==> src/rtl/bloom_pkg.sv <==
// Shared hash definitions for the Bloom filter: three hash functions over the
// key, reduced to a filter bit index, plus a per-bit mask helper.
package bloom_pkg;

  localparam int unsigned NUM_HASH = 3;

  // Hash arithmetic is carried in a fixed 64-bit container; keys up to 56 bits
  // keep 5*d + (d >> 3) from overflowing it before the explicit reduction.
  localparam int unsigned CALC_W = 64;
  localparam int unsigned MAX_DATA_W = 56;

  // Index of the n-th hash for key d (zero-extended to CALC_W). The result is
  // reduced mod 2^(dw+4) and then mod 2^idx_w, which collapses to keeping the
  // low min(dw+4, idx_w) bits.
  function automatic int unsigned hash_idx(
    input logic [CALC_W-1:0] d,
    input int unsigned       n,
    input int unsigned       dw,
    input int unsigned       idx_w
  );
    logic [CALC_W-1:0] h;
    logic [CALC_W-1:0] keep_mask;
    int unsigned       keep;
    case (n)
      0:       h = d;
      1:       h = CALC_W'(3) * d + CALC_W'(5);
      2:       h = CALC_W'(5) * d + (d >> 3);
      default: h = '0;
    endcase
    keep      = (dw + 4 < idx_w) ? dw + 4 : idx_w;
    keep_mask = (CALC_W'(1) << keep) - CALC_W'(1);
    return 32'(h & keep_mask);
  endfunction

  // One bit of mask(d): set when any of the NUM_HASH indices lands on pos.
  function automatic logic mask_bit(
    input logic [CALC_W-1:0] d,
    input int unsigned       dw,
    input int unsigned       idx_w,
    input int unsigned       pos
  );
    logic hit;
    hit = 1'b0;
    for (int unsigned n = 0; n < NUM_HASH; n++) begin
      if (hash_idx(d, n, dw, idx_w) == pos) hit = 1'b1;
    end
    return hit;
  endfunction

endpackage

==> src/rtl/bloom_hash.sv <==
// Combinational key -> FILTER_SIZE-bit hash mask (up to NUM_HASH bits set;
// colliding indices simply set fewer bits).
module bloom_hash
  import bloom_pkg::*;
#(
  parameter int unsigned DATA_WIDTH  = 8,
  parameter int unsigned FILTER_SIZE = 32
) (
  input  logic [DATA_WIDTH-1:0]  data,
  output logic [FILTER_SIZE-1:0] mask
);

  localparam int unsigned IDX_W = $clog2(FILTER_SIZE);

  logic [CALC_W-1:0] data_ext;

  assign data_ext = CALC_W'(data);

  // Build the mask one filter bit at a time from the package helper.
  always_comb begin
    mask = '0;
    for (int unsigned i = 0; i < FILTER_SIZE; i++) begin
      mask[i] = mask_bit(data_ext, DATA_WIDTH, IDX_W, i);
    end
  end

endmodule

==> src/rtl/bloom_filter.sv <==
// Bloom filter membership pre-filter: insert sets the key's hash bits, check
// reports (one cycle later) whether all of them were already set.
module bloom_filter
  import bloom_pkg::*;
#(
  parameter int unsigned DATA_WIDTH  = 8,   // 1..MAX_DATA_W
  parameter int unsigned FILTER_SIZE = 32   // power of two, >= 2
) (
  input  logic                   clk,
  input  logic                   reset,
  input  logic [DATA_WIDTH-1:0]  data,
  input  logic                   insert,
  input  logic                   check,
  output logic                   match,
  output logic [FILTER_SIZE-1:0] bl_out
);

  logic [FILTER_SIZE-1:0] mask;
  logic                   all_set;

  bloom_hash #(
    .DATA_WIDTH  (DATA_WIDTH),
    .FILTER_SIZE (FILTER_SIZE)
  ) u_hash (
    .data (data),
    .mask (mask)
  );

  // Query compares against the register value before this edge, so a
  // same-cycle insert of a new key does not make its own check hit.
  assign all_set = ((bl_out & mask) == mask);

  // Filter array and registered query result; reset overrides everything.
  always_ff @(posedge clk) begin
    if (reset) begin
      bl_out <= '0;
      match  <= 1'b0;
    end else begin
      if (insert) bl_out <= bl_out | mask;
      match <= check & all_set;
    end
  end

endmodule

==> config.mk <==
export PLATFORM = ihp-sg13g2
export DESIGN_NAME = bloom_filter
export DESIGN_NICKNAME = d
export VERILOG_FILES = /design/src/rtl/bloom_pkg.sv /design/src/rtl/bloom_hash.sv /design/src/rtl/bloom_filter.sv
export SDC_FILE = /design/constraint.sdc
export NUM_CORES = 1
export LEC_CHECK = 0
export BUFFER_PORTS_ARGS = -buffer_cell sg13g2_buf_2
export CAP_MARGIN = 30
export CORE_MARGIN = 24
export CORE_UTILIZATION = 47
export CTS_CLUSTER_SIZE = 8
export DETAILED_ROUTE_END_ITERATION = 8
export PLACE_DENSITY = 0.67
export SLEW_MARGIN = 20
export SYNTH_ARGS = -nofsm -noshare
export SYNTH_HDL_FRONTEND = slang
export SYNTH_SLANG_ARGS = --single-unit
==> constraint.sdc <==
create_clock -name clk -period 2.3 [get_ports clk]
set_input_delay 0.345 -clock clk [delete_from_list [all_inputs] [get_ports clk]]
set_output_delay 0.345 -clock clk [all_outputs]
set_load 0.01 [all_outputs]
==> After elaboration in Yosys (flattened, before gate mapping) <==
Index checks and enable logic that the tools add are counted.
{ "classes": {"bitwise_logic": 3, "shift": 0, "multipliers": 2, "reduce_logical": 3, "mux": 96, "eq_ne": 94, "magnitude_cmp": 0, "addsub": 2, "n_div": 0} }
{ "ops": {"columns": ["op", "n"], "rows": [
  ["$eq 5x5->1 const B", 48],
  ["$eq 5x4->1 const B", 24],
  ["$logic_not 32->1", 3],
  ["$mux 1", 96],
  ["$eq 5x3->1 const B", 12],
  ["$and 32x32->32", 1],
  ["$eq 32x32->1", 1],
  ["$or 32x32->32", 1],
  ["$eq 5x2->1 const B", 6],
  ["$eq 5x1->1 const B", 3],
  ["$mul 2x8->5 const A", 1],
  ["$mul 3x8->5 const A", 1],
  ["$add 5x3->5 const B", 1],
  ["$add 5x5->5", 1],
  ["$and 1x1->1", 1]
]} }
{ "word_totals": {"latch_bits": 0, "mem_bits_ro": 0, "ramBits": 0, "mem_count": 0, "register_bits": 33} }

==> Longest topological paths before layout <==
Gate-level depths: netlist of run 1.
{ "depth": {"word_depth": 8, "depth_mapped": 12, "mapped_depth_nobuf": 9} }

==> By module <==
A second synthesis of run 1 with hierarchy kept.
{ "hier_totals": {"cells_unflattened": 339, "hier_area_um2": 4428.4} }
{ "modules_own_cells": {"columns": ["module", "area_each_um2", "seq_area_each_um2", "cells_each", "n_inst"], "rows": [
  ["bloom_filter", 2636.1, 1616.6, 155, 1],
  ["bloom_hash", 1792.3, 0.0, 184, 1]
]} }

==> Worst setup path before layout of run 1 <==
OpenSTA, ideal clock, no wires.
{ "synth_timing": {"kind": "input to register", "startpoint": "input data[0]", "endpoint": "register match", "setup_time_ns": 0.136, "cell_stages": 10, "t_required_ns": 2.164, "arrival_time_ns": 1.760, "n_path_buf": 1, "path_slack_ns": 0.404, "cell_sequence": "buf_2 -> xor2_1 -> nor4_1 -> nor4_1 -> o21ai_1 -> or4_1 -> or4_1 -> nor4_1 -> nand4_1 -> nor4_2"} }
{ "synth_between": {"elab_chain_len": 8, "word_cells_on_any_way": 199, "classes_between": "2 x add/sub; 2 x mul; 94 x eq/ne; 96 x mux; 2 x bitwise; 3 x reduce/logical"} }
{ "synth_lines": {"columns": ["element", "line_no", "source"], "rows": [
  ["from (decl)", "bloom_filter.sv:11", "input logic [DATA_WIDTH-1:0] data,"],
  ["$mul 2x8->5", "bloom_pkg.sv:26", "1: h = CALC_W'(3) * d + CALC_W'(5);"],
  ["$add 5x3->5", "bloom_pkg.sv:26", null],
  ["$logic_not 32->1 (tied with other cells)", "bloom_pkg.sv:45", "if (hash_idx(d, n, dw, idx_w) == pos) hit = 1'b1;"],
  ["$mux 1 (2 in series)", "bloom_pkg.sv:45", null],
  ["$and 32x32->32", "bloom_filter.sv:31", "assign all_set = ((bl_out & mask) == mask);"],
  ["$eq 32x32->1 (*)", "bloom_filter.sv:31", null],
  ["$and 1x1->1 (*)", "bloom_filter.sv:40", "match <= check & all_set;"],
  ["to (signal assigned)", "bloom_filter.sv:40", null],
  ["to (decl)", "bloom_filter.sv:14", "output logic match,"]
]} }
Every way passes the cells marked *; elsewhere a longest branch is shown, timed or not.
A chain may end at the register's enable or synchronous reset.

==> Worst setup path in the final report of run 1 <==
Ends and elaborated chain as after synthesis.

==> results of run 1 <==
==> metrics by stage <==
stage               total power, mW  worst slack, ns
finish                         1.59            0.282
global route                   1.67            0.182
CTS                            1.59            0.353
detailed placement             1.28            0.107
global placement               1.27            0.161
floorplan                      1.16            0.404
==> cells by family after synthesis <==
kind of cell	Yosys count	synth area share
mux	12	0.0423
other cells	1	0.00141
simple gates	186	0.312
xor+xnor	19	0.0536
compound gates	111	0.203
flops	33	0.314
buf+inv	45	0.0740
==> placed cells by master (no fill, tap or decap), types with 8 or more instances in the layout <==
cell type	n
xor2_1	8
nand2b_1	20
nand3_1	12
dfrbpq_1	33
a22oi_1	11
tiehi	33
xnor2_1	11
buf_1	48
o21ai_1	56
nand2_1	22
a21oi_1	40
mux2_1	12
nor2_1	62
nor2b_1	13
and2_1	9
buf_2	47
inv_1	21
or2_1	12
buf_4	9
nor3_1	15
==> flip-flops by register name, summed over array words and instances (netlist names) <==
name / flops
bl_out: 32
match: 1
==> routing by layer <==
metal   wire length, µm  vias up  track usage
Metal4             1030        2      0.00445
Metal5               25        -            0
Metal1                -     1594            -
Metal3             6250      152        0.128
Metal2             6400     1492        0.192
==> worst paths after layout <==
| path | startpoint | to | cells after the start |
|---|---|---|---|
| setup reg to reg | bl_out[31] | match | 9 |
| hold reg to reg | bl_out[22] | bl_out[22] | 2 |
| hold / removal | reset | bl_out[1] | 2 |
| setup / recovery | data[0] | match | 13 |
==> worst reg2reg max path: stages (launching register included) <==
cell and delay [ns]:
dfrbpq_1 0.25, mux2_1 0.13, nor3_1 0.04, nor4_1 0.14, o21ai_1 0.07, or4_1 0.22, or4_1 0.21, nor4_1 0.20
nand4_1 0.19, nor4_2 0.17
==> final cells by class <==
class | count | area (µm²)
clock inverter | 7 | 38.1
inverter | 14 | 76.2
sequential | 33 | 1620
fill | 659 | 4660
tie | 33 | 240
clock buffer | 9 | 131
multi-input combinational | 328 | 3140
timing repair buffer | 95 | 775
==> power groups by stage <==
stage	sequential [mW]	clock [mW]	combinational, mW
after floorplan	0.843	0	0.318
after global placement	0.845	0	0.429
after detailed placement	0.846	0	0.429
after CTS	0.836	0.325	0.432
after global routing	0.838	0.352	0.480
final	0.835	0.317	0.442
==> flow_summary.json, run 1 <==
{
  "area_delta_synth_final_pct": 16.9,
  "p_leak_nw": 308,
  "crit_buf_inv": 4,
  "postCtsHoldBufs": 0,
  "cpPeakStageDelay_ns": 0.20,
  "synth_seq_cells": 33,
  "r2r_slack_ns": 0.55,
  "p_sw_frac": 0.285,
  "tapCellCount": 0,
  "drv_fanout": 0,
  "fin_hold_ws_ns": 0.277,
  "min_period_ns": 2.02,
  "syn_avg_cell_area_um2": 12.7,
  "synth_most_common_cell": "nor2_1",
  "gp_congestion": 0.538,
  "clock_skew_ns": 0.00934,
  "ys_seq_area_frac": 0.314,
  "antenna_cells": 0,
  "path_cells": "buf_2 > buf_2 > buf_1 > buf_1 > nor2b_1 > a22oi_1 > nor3_1 > nor2_1 > nand3_1 > or4_1 > nor4_1 > nand4_1 > nor4_2",
  "drt_iter0_markers": 328,
  "drt-wirelength-per-cell_um": 26.4,
  "grt_max_degree": 9,
  "viasPerCell": 6.24,
  "antenna_found_initial": 0,
  "synth_common_cells": "62 x nor2_1, 56 x o21ai_1, 40 x a21oi_1",
  "yosys.area.top_type": "dfrbpq_1",
  "status": "finished, final reports clean",
  "first_pass_iters": 4,
  "cts-resized-gates": 0,
  "combPwrFrac": 0.277,
  "max_cap_viol_count": 0,
  "max_freq_mhz": 495,
  "die_x_um": 153,
  "drc": 0,
  "grtUsageTotal": 0.0792,
  "cp_max_fo": 8,
  "synthCells": 407,
  "critPathTopFamily": "simple AND/OR/NAND/NOR gates",
  "end_kind": "flop",
  "placed_cells": 503,
  "design_area_um2": 6020,
  "setup_violations": 0,
  "io_buffers": 44,
  "start_util": 0.482,
  "critPathLaunchType": "primary input",
  "p_switching_mw": 0.455,
  "clk-insertion-delay-late_ns": 0.23,
  "ys.warnings.count": 1,
  "dieArea_um2": 23300,
  "vdd_drop_max_v": 0.00238,
  "tritoncts": "built",
  "final_nets": 526,
  "seq_power_share": 0.524,
  "cp.arrival_ns": 2.10,
  "rsz0062_at_grt": "no",
  "vias": 3240,
  "htreeDepth": 3,
  "final_util": 0.564,
  "final_cells": 519,
  "ys_types": 33,
  "drive_above_1_share": 0.118,
  "grt_pass1_vias": 3176,
  "clock_path_buffers": 2,
  "clockPowerShare": 0.199,
  "rows": 27,
  "post-route-period-util": 0.878,
  "slowest_stage": "nor4_1",
  "worstPathRequired_ns": 2.38,
  "finalHoldViolCount": 0,
  "die_y_um": 153,
  "cts_buffers": 9,
  "wl_um": 13700,
  "core_area_um2": 10700,
  "relSlewSlack": 0.869,
  "synth_flop_cell": "dfrbpq_1",
  "postCtsSetupBuffers": 0,
  "min_path_type": "in -> reg",
  "power.density_nw_per_um2": 265,
  "synth_top_area_frac": 0.314,
  "clkTransAtPathRegs_ns": 0.05,
  "setup_tns_ns": 0,
  "syn_area_um2": 5150,
  "post_dp_cell_area_um2": 5850,
  "yosys-top-cells-area": "dfrbpq_1 31%, o21ai_1 9.9%, nor2_1 8.7%",
  "cts-root-buf": "buf_4",
  "critical_path_class": "in -> reg",
  "cts_sinks": 33,
  "tightest_slew_ns": 0.330,
  "finalMaxSlewViolations": 0,
  "drtAntennaViolNets": 0,
  "io-pin-count": 45,
  "grt_pass1_wl_um": 21100,
  "hpwl_um": 11100,
  "overflow": 0,
  "intPower_mw": 1.14
}
No activity file was read; power rests on OpenSTA's default activity.
==> inputs of run 2 (changes only) <==
- PLACE_DENSITY: 0.67 -> 0.69
- SYNTH_HIERARCHICAL: unset -> 1
==> flow_summary.json, run 2 <==
{
  "status": "finished, final reports clean",
  "clkTransAtPathRegs_ns": 0.04,
  "synth_most_common_cell": "nor2_1",
  "final_nets": 442,
  "dieArea_um2": 21000,
  "worstHoldPathCells": 2,
  "vdd_drop_max_v": 0.00256,
  "synth_common_cells": "45 x nor2_1, 40 x o21ai_1, 36 x a21oi_1",
  "core_area_um2": 9160,
  "final_cells": 435,
  "drtAntennaViolNets": 0,
  "drive_above_1_share": 0.138,
  "max_freq_mhz": 486,
  "die_x_um": 145,
  "hpwl_um": 8270,
  "regMostFlops": "bl_out",
  "clock_skew_ns": 0.00355,
  "end_kind": "flop",
  "cts-root-buf": "buf_4",
  "io_buffers": 44,
  "setup_tns_ns": 0,
  "power.density_nw_per_um2": 279,
  "cts-resized-gates": 0,
  "synth_top_area_frac": 0.365,
  "placed_cells": 419,
  "drv_fanout": 0,
  "cp.arrival_ns": 2.14,
  "cts_sinks": 33,
  "postCtsSetupBuffers": 0,
  "cts_buffers": 9,
  "wl_um": 9840,
  "rows": 25,
  "rsz0062_at_grt": "no",
  "finalHoldViolCount": 0,
  "die_y_um": 145,
  "post-route-period-util": 0.895,
  "setup_violations": 0,
  "largestRegisters": "bl_out (32), match (1)",
  "grt_max_degree": 9,
  "cp_max_fo": 8,
  "clk-insertion-delay-late_ns": 0.22,
  "power_mw": 1.45,
  "io-pin-count": 45,
  "area_delta_synth_final_pct": 17.6,
  "htreeDepth": 3,
  "r2r_cells": 4,
  "p_leak_nw": 261,
  "tightest_slew_ns": 0.272,
  "ys_types": 31,
  "overflow": 0,
  "grt_pass1_wl_um": 15500,
  "antenna_found_initial": 0,
  "viasPerCell": 5.68,
  "antenna_cells": 0,
  "finalMaxSlewViolations": 0,
  "drt-wirelength-per-cell_um": 22.6,
  "postCtsHoldBufs": 0,
  "critical_path_class": "in -> reg",
  "largest_register_ffs": 32,
  "relSlewSlack": 0.892,
  "clock_path_buffers": 2,
  "start_util": 0.483,
  "wl_metal4_um": 310,
  "min_period_ns": 2.06,
  "grt_pass1_vias": 2472,
  "drc": 0,
  "synth_flop_cell": "dfrbpq_1",
  "worstPathRequired_ns": 2.38,
  "tritoncts": "built",
  "ys_seq_area_frac": 0.365,
  "max_cap_viol_count": 0,
  "finalWorstSetupSlack_ns": 0.242,
  "ys.warnings.count": 4,
  "syn_avg_cell_area_um2": 13.1,
  "pre_cts_ws_ns": 0.00841,
  "first_pass_iters": 4,
  "syn_area_um2": 4430,
  "gp_congestion": 0.518,
  "synthCells": 339,
  "min_path_type": "in -> reg",
  "tapCellCount": 0,
  "wl_metal3_um": 4170,
  "yosys.area.top_type": "dfrbpq_1",
  "grtUsageTotal": 0.0631,
  "drt_iter0_markers": 177,
  "final_cell_mix": "45 x nor2_1, 45 x buf_2, 40 x o21ai_1, 36 x a21oi_1",
  "synth_seq_cells": 33,
  "vias": 2472,
  "wl_metal2_um": 5370,
  "yosys-top-cells-area": "dfrbpq_1 37%, o21ai_1 8.2%, a21oi_1 7.4%",
  "critPathLaunchType": "primary input"
}
==> run 2: per-stage QoR <==
| step | area (µm²) | utilization | hold slack [ns] |
|---|---|---|---|
| detailed placement | 5040 | 0.550 | 0.285 |
| floorplan | 4660 | - | 0.295 |
| global placement | 5040 | 0.550 | 0.283 |
| finish | 5210 | 0.569 | 0.270 |
| CTS | 5210 | 0.569 | 0.269 |
| global route | 5210 | 0.569 | 0.270 |
==> run 2: logic make-up (layout without fill, tap and decap cells) <==
family                 count (synthesis)  count (layout)  synth area share
AO/OA/AOI/OAI                         95              95             0.204
XOR/XNOR                              14              14            0.0459
AND/OR/NAND/NOR                      144             144             0.278
multiplexers                           7               7            0.0287
other                                  1              33           0.00164
flip-flops                            33              33             0.365
buffers and inverters                 45             109            0.0762
==> run 2: final timing paths <==
| check | slack [ns] | start | to |
|---|---|---|---|
| worst max-delay path | 0.24 | data[1] | match |
| worst min-delay path | 0.27 | reset | bl_out[18] |
| worst max register to register | 1.39 | bl_out[28] | match |
| worst min register to register | 0.29 | bl_out[21] | bl_out[21] |
==> run 2: final cells by class <==
cell class / instances / area [µm²]
Fill cell: 566 / 3950
Multi-Input combinational cell: 260 / 2470
Sequential cell: 33 / 1620
Timing Repair Buffer: 71 / 597
Tie cell: 33 / 240
Clock buffer: 9 / 131
Inverter: 22 / 120
Clock inverter: 7 / 38.1
==> run 2: worst max-delay path: stages <==
cell	delay, ns
buf_2	0.10
xnor2_1	0.13
xnor2_1	0.19
xor2_1	0.26
o21ai_1	0.15
and2_1	0.12
a21oi_1	0.15
o21ai_1	0.11
nor2b_2	0.10
nor4_1	0.16
nand4_1	0.17
nor4_2	0.15
==> run 2: report_power, final <==
part           internal [mW]  switching (mW)
registers              0.814          0.0136
logic                  0.132           0.199
clock network          0.152           0.142
==> run 2: metal layers <==
layer,vias up,GRT usage,part of all wire
Metal2,1078,0.165,0.55
Metal4,0,0,0.031
Metal3,78,0.0957,0.42
Metal1,1316,-,-
Metal5,-,0,0
==> inputs of run 3 (changes only) <==
- ABC_AREA: unset -> 1
- PLACE_DENSITY: 0.69 -> 0.68
==> flow_summary.json, run 3 <==
{
  "final_nets": 501,
  "tritoncts": "built",
  "grt_pass1_vias": 2711,
  "path_cells": "buf_2 > buf_1 > nor2_1 > o21ai_1 > nor2b_1 > a21oi_2 > xor2_1 > buf_1 > buf_1 > o21ai_1 > nand2_1 > o21ai_1 > nor2_1 > nand2_1 > nor2_1 > nor2b_1",
  "die_x_um": 148,
  "cts-resized-gates": 0,
  "die_y_um": 148,
  "overflow": 0,
  "ys_types": 27,
  "rows": 25,
  "drt-wirelength-per-cell_um": 21.0,
  "min_path_type": "reg -> reg",
  "final_cells": 494,
  "tightest_slew_ns": 0.332,
  "dieArea_um2": 22000,
  "ys_seq_area_frac": 0.342,
  "drc": 0,
  "synth_common_cells": "80 x nand2_1, 60 x nor2_1, 51 x a21oi_1",
  "vdd_drop_max_v": 0.00274,
  "placed_cells": 478,
  "syn_avg_cell_area_um2": 12.0,
  "antenna_found_initial": 0,
  "io_buffers": 44,
  "drive_above_1_share": 0.150,
  "synthCells": 395,
  "synth_top_area_frac": 0.342,
  "n_fill_cell": 605,
  "relSlewSlack": 0.868,
  "first_pass_iters": 4,
  "setup_tns_ns": 0,
  "min_period_ns": 2.01,
  "max_cap_viol_count": 0,
  "finalHoldViolCount": 0,
  "status": "finished, final reports clean",
  "grt_pass1_wl_um": 16400,
  "r2r_slack_ns": 1.50,
  "tapCellCount": 0,
  "drv_fanout": 0,
  "regMostFlops": "bl_out",
  "cp_max_fo": 8,
  "clk-insertion-delay-late_ns": 0.23,
  "rsz0062_at_grt": "no",
  "synth_flop_cell": "dfrbpq_1",
  "p_leak_nw": 261,
  "layout_commonest_cell": "nand2_1",
  "hpwl_um": 8840,
  "end_kind": "flop",
  "yosys.area.top_type": "dfrbpq_1",
  "worstPathRequired_ns": 2.41,
  "grtUsageTotal": 0.0660,
  "postCtsHoldBufs": 0,
  "ys.warnings.count": 4,
  "start_util": 0.501,
  "viasPerCell": 5.54,
  "synth_seq_cells": 33,
  "wl_um": 10400,
  "htreeDepth": 3,
  "clock_skew_ns": 0.00786,
  "post-route-period-util": 0.873,
  "clkTransAtPathRegs_ns": 0.05,
  "cts_buffers": 9,
  "area_delta_synth_final_pct": 14.6,
  "fin_hold_ws_ns": 0.295,
  "critical_path_class": "in -> reg",
  "synth_most_common_cell": "nand2_1",
  "power.density_nw_per_um2": 276,
  "vias": 2737,
  "clock_path_buffers": 2,
  "yosys-top-cells-area": "dfrbpq_1 34%, nand2_1 12%, a21oi_1 9.8%",
  "cts-root-buf": "buf_4",
  "drt_iter0_markers": 211,
  "io-pin-count": 45,
  "critPathLaunchType": "primary input",
  "final_cell_mix": "80 x nand2_1, 60 x nor2_1, 52 x inv_1, 51 x a21oi_1, 45 x buf_2",
  "finalMaxSlewViolations": 0,
  "gp_congestion": 0.504,
  "cp.arrival_ns": 2.12,
  "slowest_stage": "buf_1",
  "cpPeakStageDelay_ns": 0.20,
  "largest_register_ffs": 32,
  "max_freq_mhz": 498,
  "largestRegisters": "bl_out (32), match (1)",
  "postCtsSetupBuffers": 0,
  "antenna_cells": 0,
  "syn_area_um2": 4730,
  "grt_max_degree": 9,
  "core_area_um2": 9430,
  "setup_violations": 0,
  "drtAntennaViolNets": 0,
  "cts_sinks": 33
}
run 3: cell count changes in the layout (fill, tap and decap cells not counted), moves of 4 or more:
| cell | delta |
|---|---|
| a21oi_1 | +15 |
| a22oi_1 | -13 |
| and2_1 | -5 |
| buf_1 | -5 |
| inv_1 | +23 |
| mux2_1 | -7 |
| nand2_1 | +51 |
| nand2_2 | +12 |
| nand2b_1 | -7 |
| nor2_1 | +15 |
| nor3_1 | +12 |
| nor4_1 | -4 |
| o21ai_1 | -14 |
| or2_1 | -4 |
run 3: logic make-up (layout without fill, tap and decap cells):
family,Yosys count,in the layout,synth area share
other,1,33,0.00154
and+or+nand+nor,206,206,0.350
DFF,33,33,0.342
buffers and inverters,63,130,0.114
AOI/OAI and AO/OA,81,81,0.158
xor gates and xnor gates,11,11,0.0338
run 3: metal layers:
layer   global-route usage  vias up  routed length, µm
Metal5                   0        -                 44
Metal4                   0        4                514
Metal3               0.104       96               4490
Metal2               0.167     1204               5330
Metal1                   -     1433                  -
run 3: worst max-delay path: cells and delay by family:
| family | cells | cell delay (ns) |
|---|---|---|
| AND/OR/NAND/NOR | 7 | 0.67 |
| buffers and inverters | 4 | 0.56 |
| AO/OA/AOI/OAI | 4 | 0.40 |
| XOR/XNOR | 1 | 0.12 |
run 3: worst paths after layout:
kind              startpoint          to  depth (start not counted)
setup / recovery     data[1]       match                         16
setup reg to reg  bl_out[25]       match                          7
hold / removal    bl_out[20]  bl_out[20]                          2
hold reg to reg   bl_out[20]  bl_out[20]                          2
run 3: metrics by stage:
| stage | power (mW) | setup slack (ns) | area [µm²] | utilization |
|---|---|---|---|---|
| 2_1_floorplan | 1.12 | 0.457 | 4960 | - |
| 5_1_grt | 1.58 | 0.111 | 5420 | 0.574 |
| 3_3_place_gp | 1.19 | 0.113 | 5250 | 0.556 |
| 6_report | 1.50 | 0.293 | 5420 | 0.574 |
| 4_1_cts | 1.50 | 0.307 | 5420 | 0.574 |
| 3_5_place_dp | 1.20 | 0.0783 | 5250 | 0.556 |
run 3: report_power, final:
| group | switching [mW] | internal [mW] | total (mW) |
|---|---|---|---|
| Combinational | 0.236 | 0.124 | 0.361 |
| Clock | 0.152 | 0.152 | 0.305 |
| Sequential | 0.0122 | 0.817 | 0.829 |
| Total | 0.401 | 1.09 | 1.50 |
run 3: cell type report:
class | count | area [µm²] | area share
clock buffer | 9 | 131 | 0.0241
sequential | 33 | 1620 | 0.298
tie | 33 | 240 | 0.0442
inverter | 48 | 267 | 0.0492
multi-input combinational | 298 | 2560 | 0.473
timing repair buffer | 66 | 561 | 0.104
clock inverter | 7 | 38.1 | 0.00704
